===== src/rtl/branch_target_table.sv =====
// branch_target_table
//   Programmable branch-target table for the fetch stage. It has N entries.
//   Each entry holds a D-bit value and a mode bit:
//     - absolute entry: the value is the target.
//     - relative entry: the value is a two's-complement offset added to pc.
//   After reset, a hardware init sequence reloads the boot defaults, one
//   entry per cycle, for N cycles. Lookups are registered and take one cycle.
//
// Ports
//   clk, reset    clock, synchronous active-high reset
//   branch        lookup request (ignored during init)
//   idx           entry to look up
//   pc            current PC, used by relative entries
//   wr_en         runtime write request (ignored during init)
//   wr_idx        entry to write
//   wr_target     new value (absolute target or signed offset)
//   wr_rel        new mode bit (1 = relative)
//   ready         init done, lookups and writes accepted
//   target        resolved target; zero when no lookup is in flight
//   target_valid  target holds a lookup result this cycle
//
// Configuration macro
//   BTT_BYPASS_EN  when defined, a write to the entry being looked up in the
//                  same cycle is forwarded into the lookup. When undefined,
//                  the lookup reads the old contents (read-before-write).
module branch_target_table #(
  parameter int D = 8,
  parameter int N = 8,
  localparam int IW = $clog2(N)
) (
  input  logic          clk,
  input  logic          reset,
  input  logic          branch,
  input  logic [IW-1:0] idx,
  input  logic [D-1:0]  pc,
  input  logic          wr_en,
  input  logic [IW-1:0] wr_idx,
  input  logic [D-1:0]  wr_target,
  input  logic          wr_rel,
  output logic          ready,
  output logic [D-1:0]  target,
  output logic          target_valid
);

  typedef enum logic {INIT, RUN} state_t;

  typedef struct packed {
    logic         rel;
    logic [D-1:0] val;
  } entry_t;

  state_t                state;
  logic [IW-1:0]         cnt;
  entry_t [N-1:0]        tbl;

  entry_t                init_e;
  entry_t                tbl_wd;
  entry_t                rd_e;
  logic                  tbl_we;
  logic [IW-1:0]         tbl_wi;
  logic [D-1:0]          res;

  // Boot defaults: entry 0 -> 4, entry 1 -> 8, all others -> 0.
  // Every default entry is absolute.
  always_comb begin
    init_e.rel = 1'b0;
    init_e.val = '0;
    if (cnt == '0)
      init_e.val = D'(4);
    else if (cnt == IW'(1))
      init_e.val = D'(8);
  end

  // One write port. The init sequencer owns it during INIT.
  always_comb begin
    tbl_we     = wr_en;
    tbl_wi     = wr_idx;
    tbl_wd.rel = wr_rel;
    tbl_wd.val = wr_target;
    if (state == INIT) begin
      tbl_we = 1'b1;
      tbl_wi = cnt;
      tbl_wd = init_e;
    end
  end

  // Table storage has no reset of its own. The init sequence rewrites it.
  always_ff @(posedge clk) begin
    if (!reset && tbl_we)
      tbl[tbl_wi] <= tbl_wd;
  end

  // Resolve the lookup. Relative targets wrap modulo 2^D.
  always_comb begin
    rd_e = tbl[idx];
`ifdef BTT_BYPASS_EN
    if (wr_en && (wr_idx == idx)) begin
      rd_e.rel = wr_rel;
      rd_e.val = wr_target;
    end
`endif
    res = rd_e.rel ? (pc + rd_e.val) : rd_e.val;
  end

  always_ff @(posedge clk) begin
    if (reset) begin
      state        <= INIT;
      cnt          <= '0;
      ready        <= 1'b0;
      target       <= '0;
      target_valid <= 1'b0;
    end else begin
      // Idle cycles drive a zero target so that consumers can OR targets.
      target       <= '0;
      target_valid <= 1'b0;
      case (state)
        INIT: begin
          cnt <= cnt + IW'(1);
          if (cnt == IW'(N - 1)) begin
            state <= RUN;
            ready <= 1'b1;
          end
        end
        RUN: begin
          target_valid <= branch;
          if (branch)
            target <= res;
        end
        default: state <= INIT;
      endcase
    end
  end

endmodule


===== config.mk =====
export PLATFORM = asap7
export DESIGN_NAME = branch_target_table
export DESIGN_NICKNAME = d
export VERILOG_FILES = /design/src/rtl/branch_target_table.sv
export SDC_FILE = /design/constraint.sdc
export NUM_CORES = 1
export LEC_CHECK = 0
export BUFFER_PORTS_ARGS = -buffer_cell BUFx4_ASAP7_75t_R
export CAP_MARGIN = 15
export CORE_ASPECT_RATIO = 0.8
export CORE_MARGIN = 1
export CORE_UTILIZATION = 30
export CORNER = WC
export DETAILED_ROUTE_END_ITERATION = 16
export SETUP_SLACK_MARGIN = 50.0
export SLEW_MARGIN = 20
export SYNTH_ARGS = -nofsm -noshare
export SYNTH_HDL_FRONTEND = slang
export SYNTH_SLANG_ARGS = --single-unit

===== constraint.sdc =====
# times in ps, capacitances in fF
create_clock -name clk -period 560 [get_ports clk]
set_input_delay 28 -clock clk [delete_from_list [all_inputs] [get_ports clk]]
set_output_delay 28 -clock clk [all_outputs]
set_load 2 [all_outputs]

===== asap7_excerpts/config.mk =====
# Some lines of asap7/config.mk
# A value set with ?= is a default, which the design's own settings replace.
export DONT_USE_CELLS          = *x1p*_ASAP7* *xp*_ASAP7*
export DONT_USE_CELLS          += SDF* ICG*
export MIN_ROUTING_LAYER       ?= M2
export MIN_CLK_ROUTING_LAYER   ?= M4
export MAX_ROUTING_LAYER       ?= M7

===== asap7_excerpts/tech.lef =====
# Some lines of asap7/lef/asap7_tech_1x_201209.lef
LAYER M2
  TYPE ROUTING ;
  DIRECTION HORIZONTAL ;
  WIDTH 0.018 ;
  PITCH 0.045 0.036 ;
END M2
LAYER M3
  TYPE ROUTING ;
  DIRECTION VERTICAL ;
  PITCH 0.036 ;
  WIDTH 0.018 ;
END M3
LAYER M4
  TYPE ROUTING ;
  DIRECTION HORIZONTAL ;
  PITCH 0.048 ;
  WIDTH 0.024 ;
END M4
LAYER M5
  TYPE ROUTING ;
  DIRECTION VERTICAL ;
  PITCH 0.048 ;
  WIDTH 0.024 ;
END M5
LAYER M6
  TYPE ROUTING ;
  DIRECTION HORIZONTAL ;
  PITCH 0.064 ;
  WIDTH 0.032 ;
END M6
LAYER M7
  TYPE ROUTING ;
  DIRECTION VERTICAL ;
  PITCH 0.064 ;
  WIDTH 0.032 ;
  TYPE ROUTING ;
  DIRECTION VERTICAL ;
END M7
# Some lines of asap7/lef/asap7sc7p5t_28_R_1x_220121a.lef
SITE asap7sc7p5t
  CLASS CORE ;
  SIZE 0.054 BY 0.270 ;
END asap7sc7p5t

===== asap7_excerpts/setRC.tcl =====
# Some lines of asap7/setRC.tcl
# kohm/um and fF/um, for estimates until the routed wires are extracted.
set_layer_rc -layer M2 -resistance 4.62311E-02 -capacitance 1.84542E-01
set_layer_rc -layer M3 -resistance 3.63251E-02 -capacitance 1.53955E-01
set_layer_rc -layer M4 -resistance 2.03083E-02 -capacitance 1.89434E-01
set_layer_rc -layer M5 -resistance 1.93005E-02 -capacitance 1.71593E-01
set_layer_rc -layer M6 -resistance 1.18619E-02 -capacitance 1.76146E-01
set_layer_rc -layer M7 -resistance 1.25311E-02 -capacitance 1.47030E-01
set_wire_rc -signal -resistance 3.23151E-02 -capacitance 1.73323E-01
set_wire_rc -clock -resistance 5.13971E-02 -capacitance 1.44549E-01

===== asap7_excerpts/cells.lib =====
/* An excerpt, not the whole library; the values are those that the flow read. It holds, for a
   selection of cell families, the type with the most total area after synthesis of run 1. It also
   covers part of the worst setup path after synthesis of run 1. Some of that path's arcs have their
   delay table, with only the index points near the path's slews and loads. The other tables are
   samples, cut to their first index points. All files have the units and conditions of the first.
   Other cells, attributes and tables are omitted. */
/* asap7/lib/NLDM/asap7sc7p5t_INVBUF_RVT_SS_nldm_220122.lib.gz */
library (asap7sc7p5t_INVBUF_RVT_SS_nldm_211120) {
  delay_model : table_lookup;
  capacitive_load_unit (1,ff);
  leakage_power_unit : "1pW";
  time_unit : "1ps";
  voltage_unit : "1V";
  nom_temperature : 100;
  nom_voltage : 0.63;
  operating_conditions (PVT_0P63V_100C) {
    process : 1;
    temperature : 100;
    voltage : 0.63;
  }
  cell (INVx1_ASAP7_75t_R) {
    area : 0.04374;
    leakage_power () {
      value : 707.158;
    }
    pin (Y) {
      direction : output;
      function : "!A";
      max_capacitance : 46.08;
    }
    pin (A) {
      direction : input;
      capacitance : 0.578766;
    }
  }
}
/* asap7/lib/NLDM/asap7sc7p5t_OA_RVT_SS_nldm_211120.lib.gz */
library (asap7sc7p5t_OA_RVT_SS_nldm_211120) {
  lu_table_template (delay_template_7x7_x1) {
    variable_1 : input_net_transition;
    variable_2 : total_output_net_capacitance;
  }
  cell (OA211x2_ASAP7_75t_R) {
    area : 0.11664;
    pin (Y) {
      direction : output;
      function : "(A1 * B * C) + (A2 * B * C)";
      max_capacitance : 92.16;
      timing () {
        related_pin : "A2";
        timing_sense : positive_unate;
        timing_type : combinational;
        cell_fall (delay_template_7x7_x1) {
          index_1 ("10, 20");
          index_2 ("1.44, 2.88, 5.76");
          values ( \
            "50.0065, 56.1222, 65.7965", \
            "52.4528, 58.554, 68.2722" \
          );
        }
      }
    }
    pin (A1) {
      direction : input;
      capacitance : 0.452518;
    }
    pin (A2) {
      direction : input;
      capacitance : 0.481403;
    }
    pin (B) {
      direction : input;
      capacitance : 0.364942;
    }
    pin (C) {
      direction : input;
      capacitance : 0.375156;
    }
  }
  cell (OA21x2_ASAP7_75t_R) {
    area : 0.10206;
    leakage_power () {
      value : 2495.68;
    }
    pin (Y) {
      direction : output;
      function : "(A1 * B) + (A2 * B)";
      max_capacitance : 92.16;
    }
    pin (A1) {
      direction : input;
      capacitance : 0.513005;
    }
    pin (A2) {
      direction : input;
      capacitance : 0.542924;
    }
    pin (B) {
      direction : input;
      capacitance : 0.531608;
    }
  }
}
/* asap7/lib/NLDM/asap7sc7p5t_SEQ_RVT_SS_nldm_220123.lib */
library (asap7sc7p5t_SEQ_RVT_SS_nldm_220123) {
  lu_table_template (delay_template_7x7) {
    variable_1 : input_net_transition;
    variable_2 : total_output_net_capacitance;
  }
  power_lut_template (passive_power_template_7x1) {
    variable_1 : input_transition_time;
  }
  cell (DFFHQNx1_ASAP7_75t_R) {
    area : 0.2916;
    leakage_power () {
      value : 3148.24;
    }
    pin (QN) {
      direction : output;
      function : "IQN";
      max_capacitance : 46.08;
      timing () {
        related_pin : "CLK";
        timing_sense : non_unate;
        timing_type : rising_edge;
        cell_rise (delay_template_7x7) {
          index_1 ("5, 10");
          index_2 ("1.44, 2.88");
          values ( \
            "76.5347, 89.0468", \
            "78.3365, 90.8545" \
          );
        }
      }
    }
    pin (CLK) {
      direction : input;
      capacitance : 0.446638;
      internal_power () {
        when : "(!D * !QN)";
        fall_power (passive_power_template_7x1) {
          index_1 ("5, 10");
          values ( \
            "0.451302, 0.449199" \
          );
        }
      }
    }
    pin (D) {
      direction : input;
      capacitance : 0.524726;
    }
    ff (IQN,IQNN) {
      clocked_on : "CLK";
      next_state : "!D";
    }
  }
}
/* asap7/lib/NLDM/asap7sc7p5t_SIMPLE_RVT_SS_nldm_211120.lib.gz */
library (asap7sc7p5t_SIMPLE_RVT_SS_nldm_211120) {
  lu_table_template (delay_template_7x7_x1) {
    variable_1 : input_net_transition;
    variable_2 : total_output_net_capacitance;
  }
  power_lut_template (power_template_7x7_x1) {
    variable_1 : input_transition_time;
    variable_2 : total_output_net_capacitance;
  }
  cell (AND4x2_ASAP7_75t_R) {
    area : 0.11664;
    pin (Y) {
      direction : output;
      function : "(A * B * C * D)";
      max_capacitance : 92.16;
      timing () {
        related_pin : "C";
        timing_sense : positive_unate;
        timing_type : combinational;
        cell_fall (delay_template_7x7_x1) {
          index_1 ("20, 40, 80");
          index_2 ("1.44, 2.88");
          values ( \
            "31.6477, 36.1303", \
            "38.8305, 43.335", \
            "49.755, 54.4839" \
          );
        }
      }
    }
    pin (A) {
      direction : input;
      capacitance : 0.551918;
    }
    pin (B) {
      direction : input;
      capacitance : 0.510145;
    }
    pin (C) {
      direction : input;
      capacitance : 0.506516;
    }
    pin (D) {
      direction : input;
      capacitance : 0.524189;
    }
  }
  cell (NAND2x1_ASAP7_75t_R) {
    area : 0.08748;
    leakage_power () {
      value : 1019.9;
    }
    pin (Y) {
      direction : output;
      function : "(!A) + (!B)";
      max_capacitance : 46.08;
      internal_power () {
        related_pin : "B";
        rise_power (power_template_7x7_x1) {
          index_1 ("5, 10");
          index_2 ("0.72, 1.44, 2.88");
          values ( \
            "0.154834, 0.159677, 0.1632", \
            "0.148475, 0.154539, 0.158739" \
          );
        }
      }
    }
    pin (A) {
      direction : input;
      capacitance : 0.924899;
    }
    pin (B) {
      direction : input;
      capacitance : 0.924444;
    }
  }
  cell (NAND2x2_ASAP7_75t_R) {
    area : 0.1458;
    pin (Y) {
      direction : output;
      function : "(!A) + (!B)";
      max_capacitance : 92.16;
      timing () {
        related_pin : "A";
        timing_sense : negative_unate;
        timing_type : combinational;
        cell_rise (delay_template_7x7_x1) {
          index_1 ("20, 40");
          index_2 ("1.44, 2.88");
          values ( \
            "20.1572, 24.9434", \
            "26.9107, 32.4294" \
          );
        }
      }
    }
    pin (A) {
      direction : input;
      capacitance : 1.79122;
    }
    pin (B) {
      direction : input;
      capacitance : 1.91095;
    }
  }
  cell (OR3x1_ASAP7_75t_R) {
    area : 0.08748;
    pin (Y) {
      direction : output;
      function : "(A) + (B) + (C)";
      max_capacitance : 46.08;
      timing () {
        related_pin : "C";
        timing_sense : positive_unate;
        timing_type : combinational;
        cell_fall (delay_template_7x7_x1) {
          index_1 ("10, 20, 40");
          index_2 ("1.44, 2.88, 5.76");
          values ( \
            "49.8127, 58.8612, 74.3498", \
            "51.8108, 60.8392, 76.32", \
            "55.4759, 64.4735, 79.9924" \
          );
        }
      }
    }
    pin (A) {
      direction : input;
      capacitance : 0.549179;
    }
    pin (B) {
      direction : input;
      capacitance : 0.510903;
    }
    pin (C) {
      direction : input;
      capacitance : 0.511424;
    }
  }
}

## Cells and area after synthesis of run 1, for the excerpt's cell types

Instances and area:

| cell type | count | total area (sq um) |
|---|---|---|
| DFFHQNx1 | 86 | 25.078 |
| NAND2x1 | 100 | 8.748 |
| OA21x2 | 75 | 7.654 |
| OA211x2 | 34 | 3.966 |
| INVx1 | 62 | 2.712 |
| OR3x1 | 24 | 2.100 |
| NAND2x2 | 1 | 0.146 |
| AND4x2 | 1 | 0.117 |
| other types (26) | 145 | 14.755 |
| total | 528 | 65.275 |

## Worst setup path after synthesis of run 1, arc by arc

OpenSTA, ideal clock, no wires.

| launch | value |
|---|---|
| path type | register -> register |
| clock arrival at the launching flip-flop | 0.0 ps |

Arc by arc:

| cell type | pins | edge in and out | input transition (ps) | output load (fF) | cell delay (ps) |
|---|---|---|---|---|---|
| DFFHQNx1 | CLK to QN | rise to rise | 0.0 | 1.85 | 78.3 |
| NAND2x1 | A to Y | rise to fall | 44.7 | 0.37 | 16.8 |
| OA211x2 | C to Y | fall to fall | 13.1 | 0.51 | 53.9 |
| OR3x1 | C to Y | fall to fall | 19.7 | 2.37 | 57.6 |
| AO33x2 | B2 to Y | fall to fall | 35.0 | 0.47 | 63.2 |
| OR5x1 | E to Y | fall to fall | 19.7 | 0.50 | 71.5 |
| AND4x2 | C to Y | fall to fall | 23.8 | 1.91 | 34.5 |
| OA21x2 | B to Y | fall to fall | 16.3 | 1.68 | 29.8 |
| OA211x2 | A2 to Y | fall to fall | 19.1 | 1.53 | 52.6 |
| OR4x1 | B to Y | fall to fall | 25.0 | 1.73 | 65.6 |
| NAND2x2 | A to Y | fall to rise | 32.9 | 0.52 | 21.2 |

| at the end point | value |
|---|---|
| arrival | 544.9 ps |
| data required time | 530.0 ps |
| setup slack | -14.9 ps |

==> metrics, run 1 <==
run status=finished with violations; failing checks=negative setup slack; Worst Tran Pin Value=149 ps; Top cell by count, worst path=OA211x2; Final Hold Viols=0; total gr overflow=0; cell count after synthesis=528; reg2reg path depth=10; Max Cap Violations=0; ANT cells=0; I/O pins=37; final net count=653; fmax=1750 MHz; stages on the worst setup path=10; DRT Wirelength=1300 µm; CP startpoint=tbl[65]$_DFFE_PP_; Core Area=213 µm²; ratio of cells with drive above 1 in the final layout=44.5%; Worst-path clk slew=37 ps; top-count cell post-synth=NAND2x1; worst min path class=input pin to flip-flop; sequential share of the synthesized area=38.4%; largest net degree at the start of global routing=33; slew margin rel.=53.6%; worst r2r dst=target[7]$_SDFF_PP0_; Crit path max-delay family=simple AND/OR/NAND/NOR gates; Iteration-0 DRC Markers=138; P_leak=946 nW; Routed WL per cell=1.79 µm; Synth area leader=DFFHQNx1; die height=15.2 µm; CP arrival=644 ps; total track usage=5.79%; post-synth top area share=38.4%; post-route setup slack=-10.1 ps; global-route wire length before repair=2090 µm; commonest cells in the netlist=NAND2x1, DFFHQNx1, OA21x2, INVx1, OA211x2; Cell Chain, Critical Path=NAND2x1 -> OA211x2 -> OR3x1 -> AO33x2 -> OR5x1 -> AND4x2 -> OA21x2 -> OA211x2 -> OR4x1 -> NAND2x2; cell area after synthesis=65.3 µm²; reg2reg start=tbl[65]$_DFFE_PP_; CP max stage cell=DFFHQNx1; antenna viol nets, final=0; die area=281 µm²; gpl congestion=0.563; Post-Layout Cell Count=725; Clock Latency Late Sink=96 ps; WS Path Type=flip-flop to flip-flop; vias per inst=6.48; top cells by area, synth=DFFHQNx1, NAND2x1, OA21x2, OA211x2, INVx1; power per cell area=6990 nW/µm²; Final Setup Violations=2; WP data required=634 ps; crit-path max FO=4; R2R setup slack=-10 ps; yosys warns=1; worst vdd ir=2.07 mV; Final period util=102%; Synth Area per Inst=0.124 µm²; initial core utilization=30.7%; total power=0.544 mW; #FFs+latches synth=86; Post-Syn Nets=556; vias in the first global route=4275; CTS tree=done; Num CTS Buffers=9; CP endpoint=target[7]$_SDFF_PP0_; H-tree depth=3; die width=18.5 µm; number of I/O port buffers=36; Tmin final=570 ps; clock sinks=86; DRT Pass-1 Iters=4; hpwl dp=974 µm; area added between synthesis and finish=19.3%; Max stage delay on crit path=88 ps; asr flop ratio synth=0%; Site Rows=48; library cells used by synthesis=34; Post-route DRC=0; Vias=4698; Hold WS=11.8 ps; Hold Startpoint=pc[0]; Critical Path End Type=flip-flop; pre-CTS setup slack=-28.8 ps; Setup crit start kind=flip-flop; Primary FF master, synth=DFFHQNx1; fin util=36.6%; DP Cell Count=695; Clock Path Buffers=2; Worst Clk Skew=6.30 ps; Buf+Inv Stages, Crit Path=0; clk root buf=BUFx4; Slew Limit Fails=0; RSZ-0062 raised after global routing=yes
==> cells by family (layout without fill, tap and decap cells) <==
logic type / count (synthesis) / in the layout / synth area share [%]
simple gates: 184 / 184 / 25.2
flops: 86 / 86 / 38.4
fa+ha+maj: 4 / 4 / 0.916
buf+inv: 91 / 192 / 8.13
xor+xnor: 9 / 9 / 2.21
compound gates: 154 / 154 / 25.1
==> power by group <==
group          leakage, nW  total (mW)  internal [mW]  switching (mW)
clock network         43.6       0.110         0.0628          0.0472
registers              263       0.246          0.218          0.0277
logic                  640       0.188          0.118          0.0697
==> worst reg2reg max path: stages (launching register included) <==
cell and delay, ps:
DFFHQNx1 88, NAND2x1 17, OA211x2 58, OR3x1 57
AO33x2 66, OR5x1 61, AND4x2 33, OA21x2 28
OA211x2 51, OR4x1 71, NAND2x2 20
==> cells in the final DEF (no fill, tap or decap), types with 5 or more instances in the layout <==
| cell | n |
|---|---|
| BUFx6f | 7 |
| BUFx2 | 68 |
| AOI21x1 | 7 |
| AND2x2 | 24 |
| BUFx4 | 45 |
| OA211x2 | 34 |
| DFFHQNx1 | 86 |
| AO21x1 | 26 |
| BUFx3 | 5 |
| NOR2x1 | 12 |
| AND3x1 | 10 |
| OR3x1 | 24 |
| NAND2x1 | 100 |
| INVx1 | 62 |
| XNOR2x2 | 5 |
| OA21x2 | 75 |
==> area by class of cell <==
class | instances | area [µm²]
fillers | 1010 | 135
multi-input cells | 351 | 34.9
flip-flops and latches | 86 | 25.1
repair buffers | 115 | 10.0
well taps | 96 | 2.80
inverters | 62 | 2.71
clock buffers | 15 | 2.30
==> per-stage QoR <==
| step | area [µm²] | TNS [ps] |
|---|---|---|
| 2_1_floorplan | 65.5 | -1.65 |
| 3_3_place_gp | 74.3 | -61.6 |
| 3_5_place_dp | 74.3 | -76.2 |
| 4_1_cts | 77.5 | -6.13 |
| 5_1_grt | 77.9 | -35.4 |
| 6_report | 77.9 | -12.9 |
==> state kept, by name, indices dropped and copies added, names as in the netlist <==
| name | count |
|---|---|
| cnt | 3 |
| target_valid | 1 |
| state | 1 |
| ready | 1 |
| target | 8 |
| tbl | 72 |
==> how the worst min path moves through the flow <==
stage               slack (ps)  cells past startpoint              endpoint
finish                      12                      4  target[0]$_SDFF_PP0_
global route                 6                      4  target[0]$_SDFF_PP0_
CTS                        0.7                      4    ready$_SDFFE_PP0P_
detailed placement          60                      2      state$_SDFF_PP0_
global placement            60                      2      state$_SDFF_PP0_
floorplan                   19                      1      state$_SDFF_PP0_
==> routing by layer <==
metal / GRT usage (%) / vias to the layer above / wire, µm / part of all wire [%]
M1: - / 1951 / - / -
M2: 14.7 / 2538 / 619 / 48
M3: 10.2 / 193 / 559 / 43
M4: 2.40 / 16 / 107 / 8.2
M5: 0.935 / 0 / 14 / 1.1
M6: 0 / 0 / 0 / 0
M7: 0 / - / 0 / 0
==> repair_timing <==
action,CTS,global route
hold buffers,4,1
endpoints found under the hold margin,5,1
setup buffers,7,3
pin swaps,12,7
endpoints found under the setup margin,5,6
gates resized for setup,2,2
Note: power is estimated with default switching activity, not from simulation.
==> run 2, diff against run 1 <==
--- a/config.mk
+++ b/config.mk
@@ -14,2 +14,3 @@
 export DETAILED_ROUTE_END_ITERATION = 16
+export GPL_ROUTABILITY_DRIVEN = 0
 export SETUP_SLACK_MARGIN = 50.0
==> constraint.sdc (replaced) <==
# times in ps, capacitances in fF
create_clock -name clk -period 670 [get_ports clk]
set_input_delay 100.5 -clock clk [delete_from_list [all_inputs] [get_ports clk]]
set_output_delay 100.5 -clock clk [all_outputs]
set_load 2 [all_outputs]
==> metrics, run 2 (synthesis results as in run 1) <==
run status=completed; Max Cap Violations=0; power per cell area=5980 nW/µm²; Hold WS=24.1 ps; Num CTS Buffers=9; Clock Path Buffers=2; DRT Wirelength=1300 µm; Largest regs=tbl: 72 flops, target: 8 flops, cnt: 3 flops; final net count=610; vias in the first global route=4154; Post-route DRC=0; reg2reg start=state$_SDFF_PP0_; # Post-CTS Setup Buffers=0; ratio of cells with drive above 1 in the final layout=40.9%; P_leak=898 nW; fmax=1710 MHz; stages on the worst setup path=7; worst min path class=input pin to flip-flop; hpwl dp=989 µm; CTS tree=done; crit-path max FO=14; antenna viol nets, final=0; die area=281 µm²; total gr overflow=0; I/O pins=37; Iteration-0 DRC Markers=87; Worst Clk Skew=6.49 ps; Max stage delay on crit path=114 ps; Core Area=213 µm²; area added between synthesis and finish=15.0%; largest net degree at the start of global routing=33; Slew Limit Fails=0; ANT cells=0; Cell Chain, Critical Path=INVx1 -> OR2x2 -> INVx1 -> OAI21x1 -> OR3x1 -> BUFx2 -> OA21x2; commonest cells after routing, fill and taps aside=NAND2x1, DFFHQNx1, OA21x2; die width=18.5 µm; CP startpoint=state$_SDFF_PP0_; WS Path Type=flip-flop to flip-flop; total track usage=5.74%; most common cell after layout, fill and taps aside=NAND2x1; Clock Latency Late Sink=96 ps; WP data required=746 ps; CP max stage cell=DFFHQNx1; global-route wire length before repair=2070 µm; hold-fix buffers at CTS=0; Top cell by count, worst path=INVx1; H-tree depth=3; Final Setup Violations=0; CP endpoint=tbl[64]$_DFFE_PP_; WL M2=635 µm; Site Rows=48; Final Hold Viols=0; initial core utilization=30.7%; clk root buf=BUFx4; clock sinks=86; Critical Path End Type=flip-flop; max reg flops=72; Worst Tran Pin Value=177 ps; worst vdd ir=1.91 mV; Routed WL per cell=1.90 µm; vias per inst=6.75; CP arrival=662 ps; Worst-path clk slew=40 ps; Final period util=87.4%; Vias=4612; Buf+Inv Stages, Crit Path=3; number of I/O port buffers=36; Crit path max-delay family=buffers and inverters; Setup TNS=0 ps; Routed M4 length=101 µm; reg2reg path depth=7; DRT Pass-1 Iters=4; PostCTS Resize Cnt=0; RSZ-0062 raised after global routing=no; Tmin final=586 ps; die height=15.2 µm; M3 wire len=542 µm; Setup crit start kind=flip-flop; Most flops, register=tbl; worst r2r dst=tbl[64]$_DFFE_PP_; R2R setup slack=84 ps; Worst Hold Depth=2; slew margin rel.=44.6%
-- run 2: metrics by stage --
| step | worst slack (ps) | utilization (%) | power (mW) | std cells | instance area [µm²] |
|---|---|---|---|---|---|
| after global routing | 59.3 | 35.3 | 0.463 | 683 | 75.1 |
| final | 84.2 | 35.3 | 0.449 | 683 | 75.1 |
| after global placement | 8.21 | 33.8 | 0.351 | 661 | 71.8 |
| after floorplan | 50.1 | - | 0.334 | 528 | 65.4 |
| after detailed placement | 5.40 | 34.1 | 0.353 | 667 | 72.5 |
| after CTS | 85.3 | 35.3 | 0.450 | 683 | 75.1 |
-- run 2: routing by layer --
metal  part of all wire, %  up-vias  track usage [%]
M7                       0        -                0
M6                       0        0                0
M5                     1.2        2            0.906
M4                     7.8       16             2.19
M3                      42      197             9.77
M2                      49     2531             15.2
M1                       -     1866                -
-- run 2: power by group --
group / leakage [nW] / internal [mW] / total (mW) / switching [mW]
clock network: 49.5 / 0.0582 / 0.0998 / 0.0415
registers: 263 / 0.182 / 0.208 / 0.0255
logic: 586 / 0.0874 / 0.141 / 0.0533
-- run 2: final cells by class --
class                   instances  area, µm²
flip-flops and latches         86       25.1
clock buffers                  14       2.42
clock inverters                 2      0.146
multi-input cells             351       35.0
well taps                      96       2.80
repair buffers                 72       6.90
inverters                      62       2.71
fillers                       987        138
-- run 2: worst min-delay path by stage --
stage / start / end / slack, ps
finish: reset / state$_SDFF_PP0_ / 24
global route: reset / state$_SDFF_PP0_ / 16
CTS: reset / state$_SDFF_PP0_ / 21
detailed placement: tbl[52]$_DFFE_PP_ / tbl[52]$_DFFE_PP_ / 97
global placement: tbl[38]$_DFFE_PP_ / tbl[38]$_DFFE_PP_ / 98
floorplan: reset / state$_SDFF_PP0_ / 92
==> run 3, diff against run 2 <==
- ABC_AREA: default -> 1
- CTS_BUF_LIST: default -> BUFx16f_ASAP7_75t_R
- SLEW_MARGIN: 20 -> default
==> metrics, run 3 <==
H-tree depth=3; Top cell by count, worst path=INVx1; CTS tree=done; CP arrival=606 ps; Setup TNS=0 ps; clk root buf=BUFx16f; fin area=81.9 µm²; commonest cells after routing, fill and taps aside=OAI21x1, DFFHQNx1, INVx1; yosys warns=1; initial core utilization=30.8%; Post-route DRC=0; R2R setup slack=105 ps; Critical Path End Type=flip-flop; Clock Latency Late Sink=66 ps; DRT Pass-1 Iters=3; Final period util=84.3%; Worst Hold Depth=1; worst r2r dst=tbl[34]$_DFFE_PP_; PostCTS Resize Cnt=0; Hold Startpoint=tbl[43]$_DFFE_PP_; fmax=1770 MHz; Num CTS Buffers=9; fill count=1150; Core Area=241 µm²; WS Path Type=flip-flop to flip-flop; top-count cell post-synth=OAI21x1; I/O pins=37; Hold Path End=tbl[43]$_DFFE_PP_; Primary FF master, synth=DFFHQNx1; asr flop ratio synth=0%; number of I/O port buffers=36; WP data required=711 ps; most common cell after layout, fill and taps aside=OAI21x1; Buf+Inv Stages, Crit Path=2; cell count after synthesis=616; Site Rows=51; max reg flops=72; total track usage=6.43%; Largest regs=tbl: 72 flops, target: 8 flops, cnt: 3 flops; total gr overflow=0; Final Setup Violations=0; slew margin rel.=23.7%; power per cell area=4880 nW/µm²; commonest cells in the netlist=OAI21x1, DFFHQNx1, INVx1, NOR2x1, OR3x1; Crit path max-delay family=simple AND/OR/NAND/NOR gates; Max stage delay on crit path=128 ps; RSZ-0062 raised after global routing=no; Cell Chain, Critical Path=INVx1 -> NOR2x1 -> AO21x1 -> OA211x2 -> AND2x2 -> INVx1 -> OR3x1 -> OAI21x1; Worst-path clk slew=16 ps; sequential share of the synthesized area=33.8%; Post-Syn Nets=644; Most flops, register=tbl; placed inst area=78.2 µm²; worst vdd ir=2.04 mV; DRT Wirelength=1630 µm; die height=16.1 µm; Clock Path Buffers=2; clock sinks=86; hold-fix buffers at CTS=0; vias in the first global route=4675; ratio of cells with drive above 1 in the final layout=15.7%; antenna viol nets, final=0; FF/Latch Area=25.1 µm²; footprint of the multi-input gates=42.1 µm²; top cells by area, synth=DFFHQNx1, OAI21x1, NOR2x1, OR3x1, AOI21x1; Routed WL per cell=2.19 µm; Final Hold Viols=0; global-route wire length before repair=2520 µm; Worst Clk Skew=4.46 ps; area added between synthesis and finish=10.5%; largest net degree at the start of global routing=45; # Post-CTS Setup Buffers=0; P_leak=965 nW; Iteration-0 DRC Markers=112; Worst Tran Pin Value=244 ps; die width=19.6 µm; crit-path max FO=16; cell area after synthesis=74.1 µm²; Tmin final=565 ps; #FFs+latches synth=86; run status=completed; Synth Area per Inst=0.120 µm²; final net count=666; ANT cells=0; Max Cap Violations=0; vias per inst=6.93; Synth area leader=DFFHQNx1; CP max stage cell=DFFHQNx2; reg2reg start=state$_SDFF_PP0_; reg2reg path depth=8; worst min path class=flip-flop to flip-flop; Setup crit start kind=flip-flop; library cells used by synthesis=26; Vias=5155; Slew Limit Fails=0; hpwl dp=1190 µm; post-synth top area share=33.8%; die area=314 µm²
[run 3: final cells by class]
type | instances | share of cell area, %
well taps | 102 | 3.63
repair buffers | 47 | 5.77
multi-input cells | 418 | 51.4
clock inverters | 5 | 0.499
inverters | 76 | 4.13
flip-flops and latches | 86 | 30.7
clock buffers | 10 | 3.92
[run 3: worst max-delay path by stage]
stage | startpoint | endpoint | slack, ps | cells after the start
after floorplan | idx[0] | target[4]$_SDFF_PP0_ | 129 | 12
after global placement | idx[1] | target[4]$_SDFF_PP0_ | 50 | 14
after detailed placement | idx[1] | target[4]$_SDFF_PP0_ | 44 | 14
after CTS | state$_SDFF_PP0_ | tbl[34]$_DFFE_PP_ | 108 | 8
after global routing | state$_SDFF_PP0_ | tbl[34]$_DFFE_PP_ | 82 | 8
final | state$_SDFF_PP0_ | tbl[34]$_DFFE_PP_ | 105 | 8
[run 3: worst register-to-register path: cells and delay by family, from the launching register on]
| kind | cells | stage delay, ps |
|---|---|---|
| AOI/OAI and AO/OA | 3 | 103 |
| buffers and inverters | 2 | 130 |
| DFF | 1 | 128 |
| and+or+nand+nor | 3 | 179 |
[run 3: logic make-up after synthesis]
family,synth area share [%]
buf+inv,9.39
fa+ha+maj,0.275
compound gates,28.5
simple gates,26.9
xor+xnor,1.08
flops,33.8
[run 3: layer usage]
metal / track usage, % / up-vias / wire length, µm / part of all wire, %
M1: - / 2057 / - / -
M2: 17.1 / 2834 / 766 / 47
M3: 11.2 / 228 / 704 / 43
M4: 1.92 / 36 / 123 / 7.6
M5: 1.35 / 0 / 34 / 2.1
M6: 0 / 0 / 0 / 0
M7: 0 / - / 0 / 0
[run 3: stage by stage]
| step | utilization [%] | power [mW] | std cells | hold WS [ps] | setup slack (ps) |
|---|---|---|---|---|---|
| after global routing | 34.0 | 0.410 | 744 | 78.4 | 81.9 |
| after global placement | 32.5 | 0.268 | 729 | 75.5 | 49.6 |
| after CTS | 34.0 | 0.400 | 744 | 76.0 | 108 |
| after floorplan | - | 0.256 | 616 | 72.7 | 129 |
| after detailed placement | 32.5 | 0.268 | 729 | 75.8 | 43.5 |
| final | 34.0 | 0.399 | 744 | 75.1 | 105 |
[run 3: where the power goes]
part,internal [mW],switching (mW)
combinational,0.0404,0.0481
clock,0.0826,0.0516
sequential,0.157,0.0181
